$ cat src/rtl/cacheline_adaptor_pkg.sv
// cacheline_adaptor_pkg: shared widths and FSM state type for the cacheline adaptor
package cacheline_adaptor_pkg;
  localparam int BEATS    = 4;
  localparam int BEAT_W   = 64;
  localparam int LINE_W   = 256;
  localparam int OFFSET_W = 5;
  localparam int ADDR_W   = 32;
  typedef enum logic [1:0] {IDLE, RD, WR, DONE} cla_state_t;
endpackage

$ cat src/rtl/cacheline_adaptor_if.sv
// cacheline_adaptor_if: cache-side line port and memory-side burst port bundled together
interface cacheline_adaptor_if;
  import cacheline_adaptor_pkg::*;
  logic [LINE_W-1:0] line_i;
  logic [LINE_W-1:0] line_o;
  logic [ADDR_W-1:0] address_i;
  logic [ADDR_W-1:0] address_o;
  logic              read_i;
  logic              write_i;
  logic              resp_o;
  logic [BEAT_W-1:0] burst_i;
  logic [BEAT_W-1:0] burst_o;
  logic              read_o;
  logic              write_o;
  logic              resp_i;
  modport slave (
    input  line_i, address_i, read_i, write_i, burst_i, resp_i,
    output line_o, address_o, resp_o, burst_o, read_o, write_o
  );
  modport master (
    output line_i, address_i, read_i, write_i, burst_i, resp_i,
    input  line_o, address_o, resp_o, burst_o, read_o, write_o
  );
endinterface

$ cat src/rtl/cacheline_adaptor.sv
// cacheline_adaptor: 256-bit single-cycle line transfers <-> 4-beat 64-bit memory bursts
module cacheline_adaptor
  import cacheline_adaptor_pkg::*;
(
  input logic               clk,
  input logic               rst,
  cacheline_adaptor_if.slave bus
);
  cla_state_t        state_q;
  logic [1:0]        k_q;
  logic [LINE_W-1:0] line_q;
  logic [LINE_W-1:0] wbuf_q;
  logic [ADDR_W-1:0] addr_q;
  logic              rd_q;
  logic              wr_q;
  logic              resp_q;
  assign bus.line_o    = line_q;
  assign bus.address_o = addr_q;
  assign bus.read_o    = rd_q;
  assign bus.write_o   = wr_q;
  assign bus.resp_o    = resp_q;
  assign bus.burst_o   = wbuf_q[{k_q, 6'd0} +: BEAT_W];
  // Read wins when the cache (illegally) raises both strobes.
  always_ff @(posedge clk or posedge rst) begin
    if (rst) begin
      state_q <= IDLE;
      k_q     <= '0;
      line_q  <= '0;
      wbuf_q  <= '0;
      addr_q  <= '0;
      rd_q    <= 1'b0;
      wr_q    <= 1'b0;
      resp_q  <= 1'b0;
    end else begin
      case (state_q)
        IDLE: if (bus.read_i || bus.write_i) begin
          state_q <= bus.read_i ? RD : WR;
          rd_q    <= bus.read_i;
          wr_q    <= !bus.read_i;
          k_q     <= '0;
          addr_q  <= bus.address_i & ~ADDR_W'(LINE_W / 8 - 1);
          if (!bus.read_i) wbuf_q <= bus.line_i;
        end
        RD, WR: if (bus.resp_i) begin
          if (state_q == RD) line_q[{k_q, 6'd0} +: BEAT_W] <= bus.burst_i;
          k_q <= k_q + 2'd1;
          if (k_q == 2'(BEATS - 1)) begin
            state_q <= DONE;
            rd_q    <= 1'b0;
            wr_q    <= 1'b0;
            resp_q  <= 1'b1;
          end
        end
        DONE: begin
          resp_q  <= 1'b0;
          state_q <= IDLE;
        end
        default: state_q <= IDLE;
      endcase
    end
  end
endmodule

$ cat src/flat_wrapper.sv
// flat-port wrapper written by rule: the top's interface ports become plain ports
module cacheline_adaptor_flat import cacheline_adaptor_pkg::*;
  (clk, rst, bus_line_i, bus_address_i, bus_read_i, bus_write_i, bus_burst_i, bus_resp_i, bus_line_o, bus_address_o, bus_resp_o, bus_burst_o, bus_read_o, bus_write_o);
  cacheline_adaptor_if bus_i ();
  input logic clk;
  input logic rst;
  input wire logic [$bits(bus_i.line_i)-1:0] bus_line_i;
  input wire logic [$bits(bus_i.address_i)-1:0] bus_address_i;
  input wire logic [$bits(bus_i.read_i)-1:0] bus_read_i;
  input wire logic [$bits(bus_i.write_i)-1:0] bus_write_i;
  input wire logic [$bits(bus_i.burst_i)-1:0] bus_burst_i;
  input wire logic [$bits(bus_i.resp_i)-1:0] bus_resp_i;
  output wire logic [$bits(bus_i.line_o)-1:0] bus_line_o;
  output wire logic [$bits(bus_i.address_o)-1:0] bus_address_o;
  output wire logic [$bits(bus_i.resp_o)-1:0] bus_resp_o;
  output wire logic [$bits(bus_i.burst_o)-1:0] bus_burst_o;
  output wire logic [$bits(bus_i.read_o)-1:0] bus_read_o;
  output wire logic [$bits(bus_i.write_o)-1:0] bus_write_o;
  assign bus_i.line_i = bus_line_i;
  assign bus_i.address_i = bus_address_i;
  assign bus_i.read_i = bus_read_i;
  assign bus_i.write_i = bus_write_i;
  assign bus_i.burst_i = bus_burst_i;
  assign bus_i.resp_i = bus_resp_i;
  assign bus_line_o = bus_i.line_o;
  assign bus_address_o = bus_i.address_o;
  assign bus_resp_o = bus_i.resp_o;
  assign bus_burst_o = bus_i.burst_o;
  assign bus_read_o = bus_i.read_o;
  assign bus_write_o = bus_i.write_o;
  cacheline_adaptor u_core (.clk(clk), .rst(rst), .bus(bus_i));
endmodule
$ cat config.mk
export PLATFORM = ihp-sg13g2
export DESIGN_NAME = cacheline_adaptor_flat
export DESIGN_NICKNAME = d
export VERILOG_FILES = /design/src/rtl/cacheline_adaptor_pkg.sv /design/src/rtl/cacheline_adaptor_if.sv /design/src/rtl/cacheline_adaptor.sv /design/src/flat_wrapper.sv
export SDC_FILE = /design/constraint.sdc
export NUM_CORES = 1
export LEC_CHECK = 0
export BUFFER_PORTS_ARGS = -buffer_cell sg13g2_buf_2
export CAP_MARGIN = 10
export CELL_PAD_IN_SITES_DETAIL_PLACEMENT = 1
export CELL_PAD_IN_SITES_GLOBAL_PLACEMENT = 1
export CORE_MARGIN = 20
export CORE_UTILIZATION = 45
export DETAILED_ROUTE_END_ITERATION = 10
export GPL_TIMING_DRIVEN = 0
export PLACE_DENSITY = 0.8
export SLEW_MARGIN = 20
export SYNTH_ARGS = -nofsm -noshare
export SYNTH_HDL_FRONTEND = slang
export SYNTH_SLANG_ARGS = --single-unit
$ cat constraint.sdc
create_clock -name clk -period 18.35 [get_ports clk]
set_clock_uncertainty 0.15 [all_clocks]
set_input_delay 5.505 -clock clk [delete_from_list [all_inputs] [get_ports clk]]
set_output_delay 5.505 -clock clk [all_outputs]
set_load 0.01 [all_outputs]
==> flow_metrics.env, run 1 <==
export IMPL_status="finished, violations left"
export IMPL_violations="max-fanout violations"
export IMPL_drv_fanout=1
export IMPL_globalRoutemetal3Util_pct=18.87
export IMPL_cts_reportedPaths_clkPinSlew_ns=0.03
export IMPL_arrival_ns=2.31
export IMPL_synth_seq_cells=546
export IMPL_std_cell_rows=79
export IMPL_worst_pin_slew_ns=0.6770
export IMPL_rsz0062_at_grt="no"
export IMPL_setup_viol=0
export IMPL_drv_slew=0
export IMPL_cts_resized=0
export IMPL_final_cell_mix="buf_2 (710), dfrbpq_1 (546), mux2_1 (539)"
export IMPL_cts_hold_buf=0
export IMPL_die_w_um=344.4
export IMPL_power_mw=5.171
export IMPL_ant_nets=0
export IMPL_routed_wl_um=115500
export IMPL_hold_viol=0
export IMPL_dr_pass1_iters=4
export IMPL_grt_pass1_wl_um=157600
export IMPL_cpPeakStageDelay_ns=0.37
export IMPL_required_ns=12.69
export IMPL_syn_to_final_growth_pct=29.05
export IMPL_hpwl_um=93040
export IMPL_path_max_fanout=8
export IMPL_critPathKind="reg2out"
export IMPL_cts_htree_levels=4
export IMPL_insertion_delay_ns=0.34
export IMPL_clockRootBuffer="buf_16"
export IMPL_drv_cap=0
export IMPL_cts_tree="done"
export IMPL_use_metal2_pct=31.40
export IMPL_powerDensity_nw_per_um2=96.12
export IMPL_via_count=15031
export IMPL_place_congestion=0.6153
export IMPL_tap_cells=0
export IMPL_irDropWorstVdd_mv=0.8309
export IMPL_crit_chain="buf_8, buf_1, buf_4, buf_1, buf_8, buf_1, mux4_1, buf_2"
export IMPL_grt_busiest_layer="Metal2"
export IMPL_start_util_pct=45.95
export IMPL_hp_class="reg2reg"
export IMPL_core_area_um2=90730
export IMPL_antenna_found_initial=0
export IMPL_max_freq_mhz=125.6
export IMPL_final_cell_count_no_fill=2262
export IMPL_period_minus_slack_ns=7.962
export IMPL_final_nets=2609
export IMPL_metal4_usage_pct=0.4254
export IMPL_crit_top_cell="buf_1"
export IMPL_dr_first_iter_drc_count=1006
export IMPL_grt_max_degree=17
export IMPL_io_pins=712
export IMPL_die_h_um=344.4
export IMPL_dpl_cell_count=2164
export IMPL_io_buffers=701
export IMPL_die_area_um2=118600
export IMPL_grt_use_total_pct=12.35
export IMPL_clock_sinks=546
export IMPL_period_share_pct=43.39
export IMPL_critPathLaunchType="register"
export IMPL_drc=0
export IMPL_slew_limit_headroom_pct=73.00
export IMPL_drive_gt1_share_pct=39.35
export IMPL_wl_per_cell_um=51.07
export IMPL_numCtsBuffers=86
export IMPL_cts_buffer_depth=3
export IMPL_synth_cells=1283
export IMPL_netlist_area_um2=41690
export IMPL_worst_path_max_delay_cell="mux4_1"
export IMPL_yosysUniqueCellTypes=28
export IMPL_n_antenna_cell=0
export IMPL_yosysWarnings=1
export IMPL_postCtsSetupRepairBufs=0
export IMPL_via_per_inst=6.645
export IMPL_yosysSeqAreaShare_pct=64.16
export IMPL_grt_ovfl_total=0
export IMPL_grt_pass1_vias=16656
export IMPL_cp_end_kind="output port"
export IMPL_fillers=4895
export IMPL_final_common_cell="buf_2"
export IMPL_leakagePower_nw=2631
export IMPL_synth_area_per_cell_um2=32.49
per-layer routing:
metal	share of wire (%)	wire length, µm
Metal2	55	64090
Metal3	43	49120
Metal4	2.0	2307
Metal5	0	0
kinds of logic after synthesis:
kind of cell | share of synthesized area, %
XOR/XNOR | 0.06964
AO/OA/AOI/OAI | 0.3785
other | 0.01741
buffers and inverters | 5.484
multiplexers | 29.31
AND/OR/NAND/NOR | 0.5789
flip-flops | 64.16
cells in the mapped netlist:
library cell | number | area [µm²]
a21o_1 | 1 | 12.70
a21oi_1 | 7 | 63.50
a221oi_1 | 1 | 14.52
a22oi_1 | 2 | 21.70
and3_1 | 1 | 12.70
buf_1 | 6 | 43.55
buf_16 | 26 | 1179
buf_2 | 9 | 81.65
buf_4 | 9 | 130.6
buf_8 | 34 | 802.0
dfrbpq_1 | 546 | 26750
inv_1 | 5 | 27.22
inv_2 | 3 | 21.77
mux2_1 | 539 | 9780
mux4_1 | 64 | 2439
nand2_1 | 3 | 21.77
nand2_2 | 4 | 43.55
nand2b_2 | 1 | 14.52
nand3_1 | 1 | 9.072
nor2_1 | 6 | 43.55
nor2_2 | 1 | 10.89
nor2b_1 | 1 | 9.072
nor3_2 | 4 | 65.32
nor4_1 | 1 | 10.89
o21ai_1 | 5 | 45.36
tielo | 1 | 7.258
xnor2_1 | 1 | 14.52
xor2_1 | 1 | 14.52
worst paths after layout:
| path | end | cells past startpoint | startpoint | slack (ns) |
|---|---|---|---|---|
| min in group asynchronous | u_core.bus.line_o[41] | 4 | rst | 5.74 |
| min | u_core.bus.resp_o | 2 | u_core.bus.resp_o | 0.14 |
| max in group asynchronous | u_core.wbuf_q[121] | 7 | rst | 11.42 |
| min reg2reg | u_core.bus.resp_o | 2 | u_core.bus.resp_o | 0.14 |
| max | bus_burst_o[51] | 8 | u_core.k_q[0] | 10.39 |
| max reg2reg | u_core.bus.line_o[58] | 10 | u_core.k_q[0] | 16.01 |
critical path: cells and delay by family, from the launching register on:
family / cells / cell delay [ns]
buffers and inverters: 7 / 1.39
multiplexers: 1 / 0.37
flip-flops: 1 / 0.19
power by group:
group | total (mW) | switching (mW) | internal, mW
Sequential | 2.64 | 0.216 | 2.42
Clock | 1.15 | 0.375 | 0.775
Combinational | 1.38 | 0.590 | 0.790
stage by stage:
stage	worst slack (ns)	hold WS, ns	instance area [µm²]	utilization, %	setup TNS [ns]
finish	10.39	0.1411	53800	59.29	0
detailed placement	10.69	0.1332	49350	54.39	0
global placement	-0.04683	0.1270	48080	52.99	-2.589
CTS	10.28	0.1364	53800	59.29	0
floorplan	3.322	0.1365	41720	-	0
global route	10.18	0.1618	53800	59.29	0
final cells by class:
class / count / area (µm²) / share of cell area (%)
clock buffers: 98 / 4445 / 8.263
tie cells: 5 / 36.29 / 0.06745
flip-flops and latches: 546 / 26750 / 49.72
inverters: 8 / 48.99 / 0.09106
multi-input cells: 644 / 12650 / 23.51
plain buffers: 84 / 2237 / 4.158
repair buffers: 877 / 7637 / 14.20
state kept, by name (all words and copies together) (netlist names):
name	flops
u_core.bus.address_o	27
u_core.wbuf_q	256
u_core.bus.resp_o	1
u_core.bus.write_o	1
u_core.state_q	2
u_core.bus.line_o	256
u_core.k_q	2
u_core.bus.read_o	1
(Power assumes the default switching activity.)
==> inputs of run 2 (changes only) <==
CORE_UTILIZATION = 40   (was 45)
PLACE_DENSITY = 0.75   (was 0.8)
clock period = 6.55 ns   (was 18.35 ns; I/O delays follow)
==> run 2 against run 1 <==
  * The flow still finishes with violations (max-fanout violations)
  * Via count is 0.83% lower
  * Critical endpoint is now bus_burst_o[52]
  * Non-clock buffer count is 2 higher
  * Design area hardly changed
  * Largest power group unchanged
  * Clock power grew to 2.8 times the previous value
  * Wire length is 1.1% higher
  * Core utilization is 6.7 points lower
  * Sequential share of layout area hardly changed
  * Clock-buffer cell count stayed put
  * Critical path depth stayed put
  * Global-route usage is 1.1 points lower
  * Total power grew to 2.8 times the previous value
  * Die area is 11% higher
==> flow_metrics.env, run 2 (same netlist as run 1, synthesis figures left out) <==
export IMPL_status="finished, violations left"
export IMPL_routed_wl_um=116700
export IMPL_p_int_mw=11.17
export IMPL_max_freq_mhz=217.9
export IMPL_period_minus_slack_ns=4.590
export IMPL_timing_setup_tns_ns=0
export IMPL_irDropWorstVdd_mv=2.920
export IMPL_powerDensity_nw_per_um2=268.8
export IMPL_start_util_pct=40.70
export IMPL_combPwrFrac_pct=26.7
export IMPL_cp_end_kind="output port"
export IMPL_final_common_cell="buf_2"
export IMPL_drc=0
export IMPL_grt_pass1_wl_um=161100
export IMPL_reg2regPathDepth=9
export IMPL_critPathKind="reg2out"
export IMPL_grt_use_total_pct=11.26
export IMPL_rsz0062_at_grt="no"
export IMPL_grt_max_degree=17
export IMPL_leakagePower_nw=3370
export IMPL_syn_to_final_growth_pct=29.10
export IMPL_io_buffers=701
export IMPL_fillers=5774
export IMPL_worst_hold_path_num_cells=2
export IMPL_hpwl_um=95040
export IMPL_cts_hold_buf=0
export IMPL_die_w_um=362.8
export IMPL_clockRootBuffer="buf_16"
export IMPL_slew_limit_headroom_pct=71.61
export IMPL_setup_viol=0
export IMPL_arrival_ns=2.47
export IMPL_cts_resized=0
export IMPL_dr_pass1_iters=4
export IMPL_postCtsSetupRepairBufs=0
export IMPL_tap_cells=0
export IMPL_place_congestion=0.6395
export IMPL_path_max_fanout=8
export IMPL_n_antenna_cell=0
export IMPL_die_h_um=362.8
export IMPL_grt_ovfl_total=0
export IMPL_cts_buffer_depth=3
export IMPL_grt_pass1_vias=16769
export IMPL_cts_tree="done"
export IMPL_period_share_pct=70.08
export IMPL_wl_per_cell_um=51.56
export IMPL_rrSetupSlack_ns=4.08
export IMPL_std_cell_rows=84
export IMPL_clock_sinks=546
export IMPL_antenna_found_initial=1
export IMPL_fin_hold_ws_ns=0.1375
export IMPL_required_ns=4.43
export IMPL_cts_htree_levels=4
export IMPL_hp_class="reg2reg"
export IMPL_drv_fanout=1
export IMPL_via_count=14906
export IMPL_power_share_switching_pct=22.77
export IMPL_final_cell_mix="buf_2 (710), dfrbpq_1 (546), mux2_1 (539)"
export IMPL_io_pins=712
export IMPL_power_switching_mw=3.294
export IMPL_drv_slew=0
export IMPL_final_nets=2611
export IMPL_drv_cap=0
export IMPL_die_area_um2=131600
export IMPL_ant_nets=0
export IMPL_insertion_delay_ns=0.33
export IMPL_pwr_share_clk_pct=22.3
export IMPL_numCtsBuffers=86
export IMPL_critPathLaunchType="register"
export IMPL_violations="max-fanout violations"
export IMPL_worst_pin_slew_ns=0.7118
export IMPL_via_per_inst=6.584
export IMPL_cts_reportedPaths_clkPinSlew_ns=0.03
export IMPL_drive_gt1_share_pct=39.36
export IMPL_dr_first_iter_drc_count=767
export IMPL_core_area_um2=102400
export IMPL_seqPwrFrac_pct=51.0
export IMPL_hold_viol=0
[run 2: cell count changes in the layout (fill, tap and decap cells not counted), sizes merged]
| cell | previous run | this run |
|---|---|---|
| buf | 1059 | 1061 |
[run 2: cell type report]
type | count | area, µm² | area share, %
multi-input cells | 644 | 12650 | 23.50
clock buffers | 98 | 4445 | 8.260
flip-flops and latches | 546 | 26750 | 49.70
tie cells | 5 | 36.29 | 0.06743
plain buffers | 84 | 2237 | 4.157
repair buffers | 879 | 7651 | 14.22
inverters | 8 | 54.43 | 0.1011
[run 2: final timing paths]
| kind | startpoint | endpoint |
|---|---|---|
| setup / recovery | u_core.k_q[0] | bus_burst_o[52] |
| hold / removal | u_core.bus.resp_o | u_core.bus.resp_o |
| setup reg to reg | u_core.k_q[0] | u_core.bus.line_o[200] |
| hold reg to reg | u_core.bus.resp_o | u_core.bus.resp_o |
| max in group asynchronous | rst | u_core.wbuf_q[198] |
| min in group asynchronous | rst | u_core.bus.line_o[69] |
[run 2: critical path, cell delays in order, from the launching register on]
cell	delay (ns)
dfrbpq_1	0.18
buf_8	0.07
buf_1	0.27
buf_4	0.23
buf_1	0.33
buf_8	0.18
buf_1	0.38
mux4_1	0.36
buf_2	0.13
[run 2: metrics by stage]
stage                     utilization (%)  setup slack (ns)  total power [mW]  area [µm²]  cells
after floorplan                         -             1.889             9.412       41720   1287
after global placement              46.95            0.5640             11.09       48080   1988
after detailed placement            48.21             2.197             11.26       49370   2166
after CTS                           52.55             1.806             14.52       53820   2264
after global routing                52.55             1.680             14.96       53820   2264
final                               52.55             1.960             14.47       53820   2264
[run 2: routing by layer]
metal   vias to the layer above  track usage (%)  routed length (µm)
Metal5                        -                0                  14
Metal4                        2           0.2690                1754
Metal3                      176            17.24               49650
Metal2                     7551            28.71               65320
Metal1                     7177                -                   -
[run 2: power groups by stage]
stage	combinational (mW)	clock (mW)	sequential (mW)
finish	3.86	3.23	7.38
global route	4.10	3.36	7.49
CTS	3.90	3.24	7.37
detailed placement	3.88	0	7.39
global placement	3.70	0	7.38
floorplan	2.00	0	7.41
==> inputs of run 3 (changes only) <==
ABC_AREA = 1   (was unset)
CORE_UTILIZATION = 39   (was 40)
PLACE_DENSITY = 0.77   (was 0.75)
clock period = 4.1 ns   (was 6.55 ns; I/O delays follow)
==> run 3 against run 2 <==
  * The flow still finishes with violations (max-fanout violations)
  * Synthesized area down 1.6%
  * Clock-buffer cell count did not move
  * Design area is 0.69% lower
  * Core utilization shrank 1.2 points
  * Wire length is 14% higher
  * Synthesized cell count rose by 38%
  * Die area rose by 0.83%
  * Worst setup slack lost 1.2 ns
  * Critical path type unchanged
  * Critical endpoint is now bus_burst_o[9]
==> flow_metrics.env, run 3 <==
export IMPL_antenna_found_initial=0
export IMPL_critPathLaunchType="register"
export IMPL_via_per_inst=6.564
export IMPL_final_common_cell="buf_2"
export IMPL_irDropWorstVdd_mv=6.676
export IMPL_io_pins=712
export IMPL_final_nets=3140
export IMPL_clock_sinks=546
export IMPL_grt_pass1_vias=19625
export IMPL_n_antenna_cell=0
export IMPL_status="finished, violations left"
export IMPL_critPathKind="reg2out"
export IMPL_yosysMostFrequentCell="dfrbpq_1"
export IMPL_routed_wl_um=133000
export IMPL_yosys_area_share_xor_xnor_pct=0
export IMPL_start_util_pct=39.41
export IMPL_final_cell_count_no_fill=2793
export IMPL_tap_cells=0
export IMPL_rsz0062_at_grt="no"
export IMPL_cp_end_kind="output port"
export IMPL_wl_metal4_um=2773
export IMPL_dr_pass1_iters=4
export IMPL_seqPwrFrac_pct=51.9
export IMPL_cts_resized=0
export IMPL_grt_max_degree=17
export IMPL_wl_metal3_um=61610
export IMPL_violations="max-fanout violations"
export IMPL_powerDensity_nw_per_um2=423.0
export IMPL_drv_cap=0
export IMPL_synth_comb_area_leader="multiplexers"
export IMPL_dpl_cell_count=2695
export IMPL_ant_nets=0
export IMPL_hp_class="reg2reg"
export IMPL_wirelength_metal2_um=68410
export IMPL_die_area_um2=132700
export IMPL_setup_viol=0
export IMPL_dr_first_iter_drc_count=1057
export IMPL_drv_fanout=1
export IMPL_p_int_mw=16.90
export IMPL_grt_ovfl_total=0
export IMPL_clockRootBuffer="buf_16"
export IMPL_hpwl_um=108200
export IMPL_insertion_delay_ns=0.33
export IMPL_synth_cells=1772
export IMPL_period_share_pct=81.69
export IMPL_synth_area_per_cell_um2=23.15
export IMPL_syn_to_final_growth_pct=30.28
export IMPL_path_max_fanout=8
export IMPL_leakagePower_nw=3366
export IMPL_synth_seq_cells=546
export IMPL_synth_top_area_cell="dfrbpq_1"
export IMPL_cts_buffer_depth=3
export IMPL_grt_pass1_wl_um=183800
export IMPL_period_minus_slack_ns=3.349
export IMPL_slew_limit_headroom_pct=68.69
export IMPL_drive_gt1_share_pct=33.08
export IMPL_combPwrFrac_pct=25.2
export IMPL_yosys_area_share_simple_pct=6.405
export IMPL_required_ns=2.72
export IMPL_synth_top_area_share_pct=65.21
export IMPL_max_freq_mhz=298.6
export IMPL_worst_pin_slew_ns=0.7850
export IMPL_power_share_switching_pct=25.22
export IMPL_synth_mux_area_share_pct=12.52
export IMPL_worst_slack_ns=0.7506
export IMPL_dpl_worst_slack_ns=0.8271
export IMPL_crit_chain="buf_2, nor2b_1, buf_1, buf_4, buf_1, buf_2, buf_1, a22oi_1, nand2_1, buf_2"
export IMPL_yosysSeqAreaShare_pct=65.21
export IMPL_cp_buffers_inverters=7
export IMPL_via_count=18333
export IMPL_cpPeakStageDelay_ns=0.25
export IMPL_drc=0
export IMPL_die_h_um=364.3
export IMPL_postCtsSetupRepairBufs=0
export IMPL_ys_top_cells_by_count="dfrbpq_1 (546), nand2_1 (336), mux2_1 (283)"
export IMPL_synth_compound_area_share_pct=9.202
export IMPL_cts_tree="done"
export IMPL_drv_slew=0
export IMPL_grt_use_total_pct=12.71
export IMPL_die_w_um=364.3
export IMPL_cts_htree_levels=4
export IMPL_arrival_ns=1.97
export IMPL_yosysWarnings=1
export IMPL_synth_area_top_cells="dfrbpq_1 (65%), mux2_1 (13%), nand2_1 (5.9%), o21ai_1 (5.8%), a22oi_1 (3.4%)"
export IMPL_cts_reportedPaths_clkPinSlew_ns=0.03
export IMPL_pwr_share_clk_pct=22.9
export IMPL_numCtsBuffers=86
export IMPL_worst_path_max_delay_cell="buf_1"
export IMPL_yosysUniqueCellTypes=21
export IMPL_synth_ff_type="dfrbpq_1"
export IMPL_std_cell_rows=85
export IMPL_wl_per_cell_um=47.61
export IMPL_power_switching_mw=5.702
export IMPL_crit_family="buffers and inverters"
export IMPL_netlist_area_um2=41020
export IMPL_io_buffers=701
export IMPL_hold_viol=0
export IMPL_place_congestion=0.6547
export IMPL_core_area_um2=104100
export IMPL_final_cell_mix="buf_2 (729), dfrbpq_1 (546), nand2_1 (336)"
export IMPL_cts_hold_buf=0
==> run 3: cell types whose count changed after synthesis, moves of 3 or more <==
cell / change
inv_2: -3
a21oi_1: -5
mux2_1: -256
buf_8: -30
a22oi_1: +126
mux4_1: -64
buf_16: -3
buf_4: +52
nand2_1: +333
nor3_2: -3
buf_2: +19
inv_1: +67
o21ai_1: +256
==> run 3: path summary, 6_finish.rpt <==
kind	start	to	slack (ns)	cells after the start
max in group asynchronous	rst	u_core.bus.line_o[184]	1.47	8
max reg2reg	u_core.state_q[1]	u_core.wbuf_q[28]	1.82	9
max	u_core.k_q[1]	bus_burst_o[9]	0.75	10
min	u_core.bus.line_o[80]	u_core.bus.line_o[80]	0.14	2
min reg2reg	u_core.bus.line_o[80]	u_core.bus.line_o[80]	0.14	2
min in group asynchronous	rst	u_core.bus.line_o[75]	1.57	5
==> run 3: cells by family (layout without fill, tap and decap cells) <==
logic type	Yosys count	after routing
flip-flops	546	546
AO/OA/AOI/OAI	391	391
AND/OR/NAND/NOR	355	355
multiplexers	283	283
buffers and inverters	196	1213
other	1	5
==> run 3: worst min-delay path, cell delays in order (launching register included) <==
cell and delay (ns):
dfrbpq_1 0.17, nand2_1 0.04, o21ai_1 0.04
==> run 3: metrics by stage <==
step / instance area [µm²] / hold WS (ns) / TNS (ns) / util [%] / total power, mW
2_1_floorplan: 41060 / 0.1414 / 0 / - / 14.34
3_3_place_gp: 47420 / 0.1265 / -410.12 / 45.55 / 17.03
3_5_place_dp: 49000 / 0.1302 / 0 / 47.07 / 17.37
4_1_cts: 53450 / 0.1385 / 0 / 51.34 / 22.58
5_1_grt: 53450 / 0.1543 / 0 / 51.34 / 23.38
6_report: 53450 / 0.1358 / 0 / 51.34 / 22.61
==> run 3: per-layer routing <==
metal	vias up	track usage (%)	share of wire [%]
Metal2	9304	30.49	51
Metal5	-	0	0.14
Metal3	392	21.17	46
Metal4	20	0.07022	2.1
Metal1	8617	-	-
==> run 3: power groups by stage <==
stage	sequential [mW]	clock, mW	combinational [mW]
after floorplan	11.7	0	2.60
after global routing	11.9	5.37	6.13
after global placement	11.7	0	5.32
final	11.7	5.18	5.70
after CTS	11.7	5.18	5.71
after detailed placement	11.7	0	5.65
==> run 3: cell type report <==
cell class	count	area, µm²
plain buffers	124	2335
clock buffers	98	4445
fillers	6414	50660
inverters	72	397.4
multi-input cells	1029	11540
flip-flops and latches	546	26750
tie cells	5	36.29
repair buffers	919	7942
